File: config.mk
export PLATFORM = asap7
export DESIGN_NAME = conm_mem_arbiter_flat
export DESIGN_NICKNAME = d
export VERILOG_FILES = /design/src/rtl/conm_mem_arbiter_pkg.sv /design/src/rtl/conm_mem_arbiter_if.sv /design/src/rtl/conm_rr_pick2.sv /design/src/rtl/conm_mem_arbiter.sv /design/src/flat_wrapper.sv
export SDC_FILE = /design/constraint.sdc
export NUM_CORES = 1
export LEC_CHECK = 0
export ABC_AREA = 1
export BUFFER_PORTS_ARGS = -buffer_cell BUFx2_ASAP7_75t_R
export CORE_ASPECT_RATIO = 1.25
export CORE_UTILIZATION = 34
export CORNER = TC
export DETAILED_ROUTE_END_ITERATION = 12
export GPL_TIMING_DRIVEN = 0
export PLACE_DENSITY = 0.83
export SYNTH_ARGS = -nofsm -noshare
export SYNTH_HDL_FRONTEND = slang
export SYNTH_SLANG_ARGS = --single-unit
export TNS_END_PERCENT = 1
File: constraint.sdc
# times in ps, capacitances in fF
create_clock -name clk -period 290 [get_ports clk]
set_clock_uncertainty 15 [all_clocks]
set_input_delay 72.5 -clock clk [delete_from_list [all_inputs] [get_ports clk]]
set_output_delay 72.5 -clock clk [all_outputs]
set_load 2 [all_outputs]
File: src/rtl/conm_mem_arbiter_pkg.sv
// Shared constants for the CoNM unified-SRAM arbiter: reset levels, owner/state codes, helpers.
// Latency: n/a (package only).
// Backpressure: n/a (package only).
package conm_mem_arbiter_pkg;

    // Reset levels: rst is active-low
    localparam logic RST   = 1'b0;
    localparam logic UNRST = 1'b1;

    localparam int DATA_WIDTH = 32;

    // Owner of the read currently in flight (doubles as the owner FSM encoding)
    localparam logic [1:0] OWN_NONE = 2'd0;
    localparam logic [1:0] OWN_IF   = 2'd1;
    localparam logic [1:0] OWN_LS   = 2'd2;

    localparam logic [1:0] ST_IDLE  = OWN_NONE;
    localparam logic [1:0] ST_RD_IF = OWN_IF;
    localparam logic [1:0] ST_RD_LS = OWN_LS;

    // Which requester a grant belongs to
    typedef enum logic {
        PORT_IF = 1'b0,
        PORT_LS = 1'b1
    } port_e;

    // Owner code a freshly accepted access leaves pending (writes leave nothing)
    function automatic logic [1:0] next_owner(input logic if_gnt, input logic ls_gnt,
                                              input logic ls_we);
        logic [1:0] own;
        own = OWN_NONE;
        if (ls_gnt && !ls_we) begin
            own = OWN_LS;
        end else if (if_gnt) begin
            own = OWN_IF;
        end
        return own;
    endfunction

endpackage

File: src/rtl/conm_mem_arbiter_if.sv
// Bundle of the IF port, LS port and SRAM port around the CoNM memory arbiter.
// Latency: n/a (wiring only).
// Backpressure: req/gnt handshake per requester; the SRAM side never stalls.
interface conm_mem_arbiter_if #(
    parameter int AW    = 32,
    parameter int DW    = 32,
    parameter int MEMAW = 12
);
    // instruction-fetch port (read only)
    logic          if_req;
    logic [AW-1:0] if_addr;
    logic          if_gnt;
    logic          if_rvalid;
    logic [DW-1:0] if_rdata;
    logic          if_flush;

    // load/store port
    logic          ls_req;
    logic          ls_we;
    logic [AW-1:0] ls_addr;
    logic [3:0]    ls_be;
    logic [DW-1:0] ls_wdata;
    logic          ls_gnt;
    logic          ls_rvalid;
    logic [DW-1:0] ls_rdata;

    // single-port SRAM
    logic             mem_ce;
    logic             mem_we;
    logic [MEMAW-1:0] mem_addr;
    logic [3:0]       mem_be;
    logic [DW-1:0]    mem_wdata;
    logic [DW-1:0]    mem_rdata;

    // arbiter view
    modport slave (
        input  if_req, if_addr, if_flush,
        output if_gnt, if_rvalid, if_rdata,
        input  ls_req, ls_we, ls_addr, ls_be, ls_wdata,
        output ls_gnt, ls_rvalid, ls_rdata,
        output mem_ce, mem_we, mem_addr, mem_be, mem_wdata,
        input  mem_rdata
    );

    // core + SRAM view
    modport master (
        output if_req, if_addr, if_flush,
        input  if_gnt, if_rvalid, if_rdata,
        output ls_req, ls_we, ls_addr, ls_be, ls_wdata,
        input  ls_gnt, ls_rvalid, ls_rdata,
        input  mem_ce, mem_we, mem_addr, mem_be, mem_wdata,
        output mem_rdata
    );

endinterface

File: src/rtl/conm_rr_pick2.sv
// Two-way round-robin picker: on a conflict the requester that lost the previous conflict wins.
// Latency: grant is combinational from req; pointer updates on the clock after a conflict.
// Backpressure: losing requester simply sees no grant; pointer only moves on conflict cycles.
module conm_rr_pick2
    import conm_mem_arbiter_pkg::*;
(
    input  logic clk,
    input  logic rst,
    input  logic req0,
    input  logic req1,
    output logic gnt0,
    output logic gnt1
);

    logic prefer0;
    logic enable;
    logic conflict;

    assign enable   = (rst == UNRST);
    assign conflict = req0 && req1;

    // grant: uncontested requests pass, a conflict follows the pointer; nothing during reset
    always_comb begin
        gnt0 = 1'b0;
        gnt1 = 1'b0;
        if (enable) begin
            if (conflict) begin
                gnt0 = prefer0;
                gnt1 = !prefer0;
            end else begin
                gnt0 = req0;
                gnt1 = req1;
            end
        end
    end

    // pointer: starts preferring port 0, flips to the loser after each conflict
    always_ff @(posedge clk) begin
        if (rst == RST) begin
            prefer0 <= 1'b1;
        end else if (conflict) begin
            prefer0 <= gnt1;
        end
    end

endmodule

File: src/rtl/conm_mem_arbiter.sv
// Shares the single-port SRAM between IF and LS; tracks and returns the 1-cycle read (CONM_ARB_RR_EN selects round-robin, else LS-first).
// Latency: grant and SRAM strobe combinational; read data returned exactly one cycle after accept.
// Backpressure: loser of a conflict sees gnt=0 and retries; accepts may issue every cycle.
module conm_mem_arbiter
    import conm_mem_arbiter_pkg::*;
#(
    parameter int AW    = 32,
    parameter int DW    = DATA_WIDTH,
    parameter int MEMAW = 12
)(
    input  logic               clk,
    input  logic               rst,
    conm_mem_arbiter_if.slave  bus
);

    logic       if_gnt_w;
    logic       ls_gnt_w;
    logic [1:0] state;
    logic [1:0] state_nxt;
    logic       unused_addr_bits;

`ifdef CONM_ARB_RR_EN
    conm_rr_pick2 u_pick (
        .clk  (clk),
        .rst  (rst),
        .req0 (bus.if_req),
        .req1 (bus.ls_req),
        .gnt0 (if_gnt_w),
        .gnt1 (ls_gnt_w)
    );
`else
    // fixed priority: LS always wins, IF only when LS is silent; nothing during reset
    always_comb begin
        ls_gnt_w = (rst == UNRST) && bus.ls_req;
        if_gnt_w = (rst == UNRST) && bus.if_req && !bus.ls_req;
    end
`endif

    assign bus.if_gnt = if_gnt_w;
    assign bus.ls_gnt = ls_gnt_w;

    // SRAM port follows whichever requester holds the grant
    always_comb begin
        bus.mem_ce    = if_gnt_w || ls_gnt_w;
        bus.mem_we    = 1'b0;
        bus.mem_addr  = '0;
        bus.mem_be    = '0;
        bus.mem_wdata = '0;
        if (ls_gnt_w) begin
            bus.mem_we    = bus.ls_we;
            bus.mem_addr  = bus.ls_addr[MEMAW+1:2];
            bus.mem_be    = bus.ls_we ? bus.ls_be : 4'b0000;
            bus.mem_wdata = bus.ls_we ? bus.ls_wdata : '0;
        end else if (if_gnt_w) begin
            bus.mem_addr  = bus.if_addr[MEMAW+1:2];
        end
    end

    // owner of the next cycle's read response; writes leave nothing pending
    always_comb begin
        state_nxt = next_owner(if_gnt_w, ls_gnt_w, bus.ls_we);
    end

    // owner FSM: IDLE / RD_IF / RD_LS, rebuilt every cycle from this cycle's accept
    always_ff @(posedge clk) begin
        if (rst == RST) begin
            state <= ST_IDLE;
        end else begin
            state <= state_nxt;
        end
    end

    // response routing: a flush kills the IF response, reset kills any response in flight
    always_comb begin
        bus.if_rvalid = (rst == UNRST) && (state == ST_RD_IF) && !bus.if_flush;
        bus.ls_rvalid = (rst == UNRST) && (state == ST_RD_LS);
        bus.if_rdata  = bus.if_rvalid ? bus.mem_rdata : '0;
        bus.ls_rdata  = bus.ls_rvalid ? bus.mem_rdata : '0;
    end

    // byte-offset and high address bits are deliberately ignored
    assign unused_addr_bits = ^{bus.if_addr[AW-1:MEMAW+2], bus.if_addr[1:0],
                                bus.ls_addr[AW-1:MEMAW+2], bus.ls_addr[1:0]};

endmodule

File: src/flat_wrapper.sv
// flat-port wrapper written by rule: the top's interface ports become plain ports
module conm_mem_arbiter_flat import conm_mem_arbiter_pkg::*;
#(
    parameter int AW    = 32,
    parameter int DW    = DATA_WIDTH,
    parameter int MEMAW = 12
)
  (clk, rst, bus_if_req, bus_if_addr, bus_if_flush, bus_if_gnt, bus_if_rvalid, bus_if_rdata, bus_ls_req, bus_ls_we, bus_ls_addr, bus_ls_be, bus_ls_wdata, bus_ls_gnt, bus_ls_rvalid, bus_ls_rdata, bus_mem_ce, bus_mem_we, bus_mem_addr, bus_mem_be, bus_mem_wdata, bus_mem_rdata);
  conm_mem_arbiter_if #(.AW(AW), .DW(DW), .MEMAW(MEMAW)) bus_i ();
  input  logic clk;
  input  logic rst;
  input wire logic [$bits(bus_i.if_req)-1:0] bus_if_req;
  input wire logic [$bits(bus_i.if_addr)-1:0] bus_if_addr;
  input wire logic [$bits(bus_i.if_flush)-1:0] bus_if_flush;
  output wire logic [$bits(bus_i.if_gnt)-1:0] bus_if_gnt;
  output wire logic [$bits(bus_i.if_rvalid)-1:0] bus_if_rvalid;
  output wire logic [$bits(bus_i.if_rdata)-1:0] bus_if_rdata;
  input wire logic [$bits(bus_i.ls_req)-1:0] bus_ls_req;
  input wire logic [$bits(bus_i.ls_we)-1:0] bus_ls_we;
  input wire logic [$bits(bus_i.ls_addr)-1:0] bus_ls_addr;
  input wire logic [$bits(bus_i.ls_be)-1:0] bus_ls_be;
  input wire logic [$bits(bus_i.ls_wdata)-1:0] bus_ls_wdata;
  output wire logic [$bits(bus_i.ls_gnt)-1:0] bus_ls_gnt;
  output wire logic [$bits(bus_i.ls_rvalid)-1:0] bus_ls_rvalid;
  output wire logic [$bits(bus_i.ls_rdata)-1:0] bus_ls_rdata;
  output wire logic [$bits(bus_i.mem_ce)-1:0] bus_mem_ce;
  output wire logic [$bits(bus_i.mem_we)-1:0] bus_mem_we;
  output wire logic [$bits(bus_i.mem_addr)-1:0] bus_mem_addr;
  output wire logic [$bits(bus_i.mem_be)-1:0] bus_mem_be;
  output wire logic [$bits(bus_i.mem_wdata)-1:0] bus_mem_wdata;
  input wire logic [$bits(bus_i.mem_rdata)-1:0] bus_mem_rdata;
  assign bus_i.if_req = bus_if_req;
  assign bus_i.if_addr = bus_if_addr;
  assign bus_i.if_flush = bus_if_flush;
  assign bus_if_gnt = bus_i.if_gnt;
  assign bus_if_rvalid = bus_i.if_rvalid;
  assign bus_if_rdata = bus_i.if_rdata;
  assign bus_i.ls_req = bus_ls_req;
  assign bus_i.ls_we = bus_ls_we;
  assign bus_i.ls_addr = bus_ls_addr;
  assign bus_i.ls_be = bus_ls_be;
  assign bus_i.ls_wdata = bus_ls_wdata;
  assign bus_ls_gnt = bus_i.ls_gnt;
  assign bus_ls_rvalid = bus_i.ls_rvalid;
  assign bus_ls_rdata = bus_i.ls_rdata;
  assign bus_mem_ce = bus_i.mem_ce;
  assign bus_mem_we = bus_i.mem_we;
  assign bus_mem_addr = bus_i.mem_addr;
  assign bus_mem_be = bus_i.mem_be;
  assign bus_mem_wdata = bus_i.mem_wdata;
  assign bus_i.mem_rdata = bus_mem_rdata;
  conm_mem_arbiter #(.AW(AW), .DW(DW), .MEMAW(MEMAW)) u_core (.clk(clk), .rst(rst), .bus(bus_i));
endmodule
==> results of run 1 <==
==> what timing repair did <==
action / 4_1_cts / 5_1_grt
setup buffers: 3 / 0
resized for setup: 19 / 51
setup endpoints to repair: 60 / 63
pin swaps: 1 / 0
==> cell type report <==
cell class | instances | area (um^2) | area share (%)
inverters | 49 | 2.17 | 4.98
repair buffers | 215 | 16.3 | 37.5
clock buffers | 3 | 0.219 | 0.501
plain buffers | 30 | 4.36 | 9.99
multi-input cells | 133 | 18.0 | 41.2
flip-flops and latches | 2 | 0.583 | 1.34
well taps | 68 | 1.98 | 4.55
==> stage by stage <==
step	TNS (ps)	std cells	utilization [%]	setup slack (ps)	hold WS, ps
6_report	0	500	63.3	1.57	46.1
3_5_place_dp	-80.8	494	60.3	-3.78	80.2
2_1_floorplan	0	214	-	23.5	78.1
3_3_place_gp	-55.1	494	60.3	-2.84	80.3
5_1_grt	-22.9	500	63.3	-4.54	45.1
4_1_cts	0	500	62.1	0.794	44.8
==> cell usage after synthesis <==
| cell type | number |
|---|---|
| AND4x1 | 32 |
| AND3x4 | 18 |
| OAI21x1 | 12 |
| NAND3x1 | 13 |
| BUFx3 | 6 |
| BUFx2 | 11 |
| NAND2x2 | 1 |
| BUFx12f | 3 |
| INVx1 | 49 |
| OR2x2 | 1 |
| BUFx6f | 6 |
| AND2x4 | 1 |
| NOR3x1 | 32 |
| NOR2x1 | 1 |
| AND3x1 | 21 |
| DFFHQNx1 | 2 |
| AO21x2 | 1 |
| BUFx4f | 4 |
==> power by group <==
group	switching [W]	leakage (nW)	total, W	internal [W]
clock network	0.00000425	0.205	0.0000145	0.0000103
logic	0.0000522	46.6	0.000104	0.0000516
registers	0.000000294	0.448	0.00000891	0.00000862
==> worst max path at each step <==
stage | from | end | slack [ps] | cells after the start
after global placement | bus_if_flush | bus_if_rdata[6] | -3 | 6
final | bus_ls_req | bus_mem_ce | 2 | 6
after global routing | u_core.state[1] | bus_ls_rdata[28] | -5 | 4
after floorplan | bus_ls_req | bus_mem_ce | 24 | 5
after detailed placement | bus_if_flush | bus_if_rdata[12] | -4 | 6
after CTS | u_core.state[1] | bus_ls_rdata[2] | 0.8 | 4
==> per-layer routing <==
metal,share of wire (%),track usage (%),vias up,wire length (um)
M7,0,0,-,0
M4,21,8.11,78,183
M1,-,-,1160,-
M3,43,18.2,266,381
M2,28,16.0,1335,250
M6,0,0,0,0
M5,7.6,4.16,0,67
==> logic make-up (layout without fill, tap and decap cells) <==
logic type | after synthesis | after routing | synth area share [%]
DFF | 2 | 2 | 2.42
buffers and inverters | 79 | 297 | 23.2
and+or+nand+nor | 120 | 120 | 68.2
AOI/OAI and AO/OA | 13 | 13 | 6.22
==> metrics.yaml, run 1 <==
worst_setup_path:
  crit_path_start_kind: "primary input"
  required_ps: 203
  worstSetupPathType: "in2out"
  slowest_stage: "AO21x2"
  critical_path.max_fanout: 10
  crit_path_end_kind: "output port"
  cp.arrival_ps: 201
  critPathTopFamily: "buffers and inverters"
  cpMostUsedCell: "BUFx12f"
  crit_buf_inv: 4
  crit_chain: "BUFx6f, AND2x4, BUFx12f, BUFx12f, AO21x2, BUFx3"
  critPathMaxStageDelay_ps: 25
timing:
  fin_crit_ps: 288
  finalSetupViolCount: 0
  fmax_ghz: 3.47
  rsz0062_at_grt: "yes"
  drv_slew: 0
  relSlewSlack_pct: 81.1
  tightest_slew_ps: 60.3
  finalHoldViolations: 0
  period_share_pct: 99.5
clock_tree:
  holdBufCountCts: 0
  cts.clk_slew.worst_paths_ps: 7
  cts_buffers: 3
  clockRootBuffer: "BUFx2"
  clock_sinks: 2
  cts_tree: "built"
  h-tree-depth: 1
  cts_max_path_buffers: 2
routing:
  drt-pass1-iter-count: 4
  vias_per_cell: 5.68
  vias: 2839
  drc: 0
  drt-initial-drc-count: 41
  routed_wirelength_um: 884
  routedWlPerCell_um: 1.77
  ant_nets: 0
layout:
  layout_common_cells: "BUFx2 (177), BUFx3 (52), INVx1 (47)"
  largest_reg_flops: 2
  top_regs: "u_core.state: 2 flops"
  fin_area_um2: 43.6
  final_common_cell: "BUFx2"
  drive_gt1_share_pct: 63.0
  area_growth_pct: 80.7
  regMostFlops: "u_core.state"
  num_antenna_cells: 0
  n_fill_cell: 388
  nets: 572
job:
  max-cap-violations: 0
worst_hold_path:
  min_path_cells: 2
  min_from: "bus_ls_req"
  whs_endpoint: "u_core.state[1]"
  min_path_type: "in2reg"
synth:
  yosys.area.top_type_share_pct: 21.3
  netlist_instances: 214
  ys_ff_latch: 2
  syn_area_per_cell_um2: 0.113
  synth_cell_type_count: 18
  synth_top_area_cell: "NOR3x1"
  postSynthNetCount: 352
  ys_warn_count: 1
  ys_seq_area_share_pct: 2.42
  synthesis.area_um2: 24.1
  synth_area_leaders: "NOR3x1 (21%), AND3x4 (15%), AND4x1 (14%)"
die:
  die_h_um: 11.4
  die_x_um: 9.54
  start_util_pct: 35.0
  die_area_um2: 109
  rows: 34
  ioPinCount: 256
  coreArea_um2: 68.9
power_and_ir_drop:
  powerDensity_nw_per_um2: 2920
  power_w: 0.000127
  p_leak_nw: 47.3
  ir_drop_mv: 0.841
global_route:
  overflow: 0
  grt_pass1_wl_mm: 1.35
  grt_pass1_vias: 2953
  grtUsageTotal_pct: 9.41
  grt_max_degree: 11
placed_design:
  port_buffers: 212
  postPlaceCellArea_um2: 41.6
  gp_routability_congestion: 0.598
  hpwl_um: 784
outcome:
  status: "finished clean"
(Power assumes the default switching activity.)
==> inputs of run 2 (changes only) <==
--- a/config.mk
+++ b/config.mk
@@ -13,6 +13,8 @@
 export DETAILED_ROUTE_END_ITERATION = 12
 export GPL_TIMING_DRIVEN = 0
 export PLACE_DENSITY = 0.83
+export SETUP_SLACK_MARGIN = 2.0
+export SKIP_CTS_REPAIR_TIMING = 1
 export SYNTH_ARGS = -nofsm -noshare
 export SYNTH_HDL_FRONTEND = slang
 export SYNTH_SLANG_ARGS = --single-unit
==> run 2 against run 1 <==
Compared with the run above:
- the flow now finishes with violations (negative setup slack)
- global-route usage decreased by 0.22 points
- routed wire length increased by 2.6%
- final cell count increased by 0.60%
==> metrics.yaml, run 2 (synthesis results as in run 1) <==
worst_setup_path:
  required_ps: 203  # about the same
  cp.arrival_ps: 210  # +9 ps
  slowest_stage: "DFFHQNx1"
  worstSetupPathType: "reg2out"
  crit_chain: "OR2x2, BUFx6f, BUFx3, NOR3x1, BUFx2"
  crit_buf_inv: 3  # -1
  critical_path.max_fanout: 5  # -5
  crit_path_start_kind: "flip-flop"
  crit_path_end_kind: "output port"
  critPathTopFamily: "buffers and inverters"
  critPathMaxStageDelay_ps: 62  # +36 ps
clock_tree:
  clockRootBuffer: "BUFx2"
  h-tree-depth: 1  # unchanged
  clock_sinks: 2  # unchanged
  cts_buffers: 3  # unchanged
  cts_tree: "built"
  cts_max_path_buffers: 2  # unchanged
  cts.clk_slew.worst_paths_ps: 7  # about the same
die:
  coreArea_um2: 68.9  # unchanged
  die_area_um2: 109  # unchanged
  die_x_um: 9.54  # unchanged
  die_h_um: 11.4  # unchanged
  ioPinCount: 256  # unchanged
  start_util_pct: 35.0  # unchanged
  rows: 34  # unchanged
timing:
  fin_crit_ps: 298  # +9.24 ps
  relSlewSlack_pct: 81.1  # about the same
  finalHoldViolations: 0  # unchanged
  finalSetupViolCount: 40  # +40
  rsz0062_at_grt: "yes"
  period_share_pct: 103  # +3.2 points
  drv_slew: 0  # unchanged
  fmax_ghz: 3.36  # -3.1%
  whs_ps: 46.0  # -0.0983 ps
  tightest_slew_ps: 60.4  # +0.0356 ps
  fin_ws_ps: -7.67  # -9.24 ps
layout:
  regMostFlops: "u_core.state"
  drive_gt1_share_pct: 63.2  # +0.26 points
  fin_util_pct: 64.5  # +1.2 points
  layout_common_cells: "BUFx2 (169), BUFx3 (53), INVx1 (47)"
  area_growth_pct: 84.2
  final_common_cell: "BUFx2"
  multi_input_area_um2: 18.0  # unchanged
  top_regs: "u_core.state: 2 flops"
  regArea_um2: 0.583  # unchanged
  num_antenna_cells: 0  # unchanged
  n_fill_cell: 383  # -1.3%
  nets: 575  # +0.52%
  largest_reg_flops: 2  # unchanged
routing:
  drt-pass1-iter-count: 3  # -1
  drt-initial-drc-count: 32  # -22%
  routedWlPerCell_um: 1.80  # +2.0%
  ant_nets: 0  # unchanged
  drc: 0  # unchanged
  routed_wirelength_um: 907  # +2.6%
  vias: 2872  # +1.2%
  vias_per_cell: 5.71  # +0.56%
placed_design:
  hpwl_um: 784  # unchanged
  port_buffers: 212  # unchanged
  gp_routability_congestion: 0.598  # unchanged
  preCtsSetupSlack_ps: -3.78  # unchanged
global_route:
  grt_max_degree: 11  # unchanged
  grt_pass1_vias: 2946  # -0.24%
  grt_pass1_wl_mm: 1.32  # -2.1%
  grtUsageTotal_pct: 9.18  # -0.22 points
  overflow: 0  # unchanged
power_and_ir_drop:
  p_leak_nw: 49.8  # +5.3%
  ir_drop_mv: 0.852  # +1.3%
  power_w: 0.000129  # +1.2%
  powerDensity_nw_per_um2: 2900  # -0.72%
worst_hold_path:
  min_path_type: "in2reg"
outcome:
  status: "finished with violations"
  violations: "negative setup slack"
job:
  max-cap-violations: 0  # unchanged
==> run 2: path summary, 6_finish.rpt <==
kind	startpoint	to	depth (start not counted)
worst max-delay path	u_core.state[0]	bus_if_rdata[1]	5
worst min-delay path	bus_ls_req	u_core.state[1]	2
==> run 2: layout make-up <==
type,instances,share of cell area (%)
plain buffers,30,9.18
clock buffers,3,0.492
inverters,49,4.89
multi-input cells,133,40.4
flip-flops and latches,2,1.31
well taps,68,4.46
repair buffers,218,39.3
==> run 2: where the power goes <==
group          internal (W)  switching [W]
Combinational     0.0000525      0.0000527
Clock             0.0000103     0.00000425
Sequential       0.00000862    0.000000426
==> run 2: stage by stage <==
step | std cells | cell area, um^2 | TNS [ps]
after global placement | 494 | 41.6 | -55.1
after global routing | 503 | 44.5 | -579
after CTS | 497 | 41.8 | -1438
final | 503 | 44.5 | -116
after floorplan | 214 | 24.1 | 0
after detailed placement | 494 | 41.6 | -80.8
==> run 2: metal layers <==
layer | routed length [um] | track usage (%) | vias up
M7 | 0 | 0 | -
M5 | 66 | 4.08 | 0
M4 | 189 | 8.11 | 76
M3 | 387 | 17.5 | 267
M6 | 0 | 0 | 0
M1 | - | - | 1166
M2 | 263 | 15.6 | 1363
==> inputs of run 3 (changes only) <==
--- a/config.mk
+++ b/config.mk
@@ -8,6 +8,7 @@
 export ABC_AREA = 1
 export BUFFER_PORTS_ARGS = -buffer_cell BUFx2_ASAP7_75t_R
 export CORE_ASPECT_RATIO = 1.25
+export CORE_MARGIN = 1.5
 export CORE_UTILIZATION = 34
 export CORNER = TC
 export DETAILED_ROUTE_END_ITERATION = 12
==> run 3 against run 2 <==
Compared with the run above:
- the run still ends with negative setup slack unresolved
- hold slack worse by 2.6 ps
- cell area decreased by 0.43%
- highest routed layer unchanged
- core utilization fell by 0.28 points
- critical path type unchanged
- clock power is essentially flat
==> metrics.yaml, run 3 (synthesis results as in run 1) <==
die:
  die_area_um2: 131  # +20%
  coreArea_um2: 68.9  # unchanged
  rows: 34  # unchanged
  ioPinCount: 256  # unchanged
  die_h_um: 12.4  # +8.8%
  start_util_pct: 35.0  # unchanged
  die_x_um: 10.5  # +10%
clock_tree:
  cts_buffers: 3  # unchanged
  clock_sinks: 2  # unchanged
  cts_tree: "built"
  cts_max_path_buffers: 2  # unchanged
  clockRootBuffer: "BUFx2"
  cts.clk_slew.worst_paths_ps: 7  # about the same
  h-tree-depth: 1  # unchanged
timing:
  fmax_ghz: 3.31  # -1.5%
  finalHoldViolations: 0  # unchanged
  tightest_slew_ps: 50.4  # -9.95 ps
  rsz0062_at_grt: "yes"
  fin_crit_ps: 302  # +4.41 ps
  finalSetupViolCount: 32  # -20%
  fin_ws_ps: -12.1  # -4.41 ps
  whs_ps: 43.4  # -2.61 ps
  period_share_pct: 104  # +1.5 points
  drv_slew: 0  # unchanged
  relSlewSlack_pct: 84.2  # +3.1 points
placed_design:
  hpwl_um: 896  # +14%
  port_buffers: 212  # unchanged
  postPlaceCellArea_um2: 41.6  # unchanged
  gp_routability_congestion: 0.613  # +2.6%
  preCtsSetupSlack_ps: -3.60  # +0.180 ps
worst_setup_path:
  required_ps: 203  # about the same
  crit_path_start_kind: "flip-flop"
  critical_path.max_fanout: 10  # +5
  worstSetupPathType: "reg2out"
  crit_chain: "OR2x2, BUFx6f, BUFx12f, NOR3x1, BUFx3"
  critPathMaxStageDelay_ps: 64  # +2 ps
  cp.arrival_ps: 215  # +4 ps
  crit_path_end_kind: "output port"
  slowest_stage: "DFFHQNx1"
routing:
  vias: 2863  # -0.31%
  drc: 0  # unchanged
  drt-pass1-iter-count: 4  # +1
  drt-initial-drc-count: 68  # +110%
  routedWlPerCell_um: 2.02  # +12%
  ant_nets: 0  # unchanged
  vias_per_cell: 5.73  # +0.28%
  routed_wirelength_mm: 1.01  # +11%
global_route:
  grt_pass1_wl_mm: 1.49  # +13%
  grtUsageTotal_pct: 8.83  # -0.36 points
  grt_pass1_vias: 2991  # +1.5%
  overflow: 0  # unchanged
  grt_max_degree: 11  # unchanged
layout:
  multi_input_area_um2: 18.1  # +0.73%
  nets: 572  # -0.52%
  final_common_cell: "BUFx2"
  top_regs: "u_core.state: 2 flops"
  regMostFlops: "u_core.state"
  n_fill_cell: 384  # +0.26%
  drive_gt1_share_pct: 63.0  # -0.26 points
  regArea_um2: 0.583  # unchanged
  largest_reg_flops: 2  # unchanged
  num_antenna_cells: 0  # unchanged
  area_growth_pct: 83.4
  fin_area_um2: 44.3  # -0.43%
  layout_common_cells: "BUFx2 (154), BUFx3 (74), INVx1 (48)"
worst_hold_path:
  min_path_type: "in2reg"
power_and_ir_drop:
  ir_drop_mv: 0.999  # +17%
  powerDensity_nw_per_um2: 2900  # +0.11%
  p_leak_nw: 49.4  # -0.73%
outcome:
  violations: "negative setup slack"
  status: "finished with violations"
job:
  max-cap-violations: 0  # unchanged
[run 3: cell types whose count changed in the layout (fill, tap and decap cells not counted), moves of 2 or more]
cell | previous run | this run
BUFx2 | 169 | 154
BUFx3 | 53 | 74
BUFx12f | 6 | 8
BUFx6f | 19 | 9
[run 3: per-layer routing]
metal	wire length (um)	track usage, %
M2	326	15.6
M3	407	15.9
M4	183	7.75
M5	93	4.50
M6	0	0
M7	0	0
[run 3: cell type report]
| class | instances | share of cell area, % |
|---|---|---|
| Timing Repair Buffer | 215 | 37.9 |
| Clock buffer | 3 | 0.494 |
| Sequential cell | 2 | 1.32 |
| Buffer | 30 | 10.1 |
| Multi-Input combinational cell | 133 | 40.9 |
| Tap cell | 68 | 4.48 |
| Inverter | 49 | 4.87 |
[run 3: worst paths after layout]
| kind | start | to | slack [ps] | cells after the start |
|---|---|---|---|---|
| worst max-delay path | u_core.state[0] | bus_if_rdata[28] | -12 | 5 |
| worst min-delay path | bus_ls_req | u_core.state[1] | 43 | 2 |
[run 3: power breakdown]
group          internal [W]   total [W]  leakage, nW  switching, W
Combinational     0.0000519    0.000105         48.7     0.0000528
Sequential       0.00000862  0.00000907        0.448   0.000000454
Clock             0.0000103   0.0000147        0.205    0.00000436
Total             0.0000708    0.000128         49.4     0.0000576
[run 3: per-stage QoR]
| stage | util, % | power (W) | std cells | setup TNS, ps |
|---|---|---|---|---|
| CTS | 60.7 | 0.000123 | 497 | -1492 |
| floorplan | - | 0.0000660 | 214 | 0 |
| global placement | 60.3 | 0.000107 | 494 | -63.8 |
| finish | 64.3 | 0.000128 | 500 | -302 |
| detailed placement | 60.3 | 0.000108 | 494 | -83.3 |
| global route | 64.3 | 0.000135 | 500 | -723 |
[run 3: worst max-delay path: cells and delay by family (launching register included)]
kind	cells	cell delay, ps
buffers and inverters	3	67
and+or+nand+nor	2	46
DFF	1	64
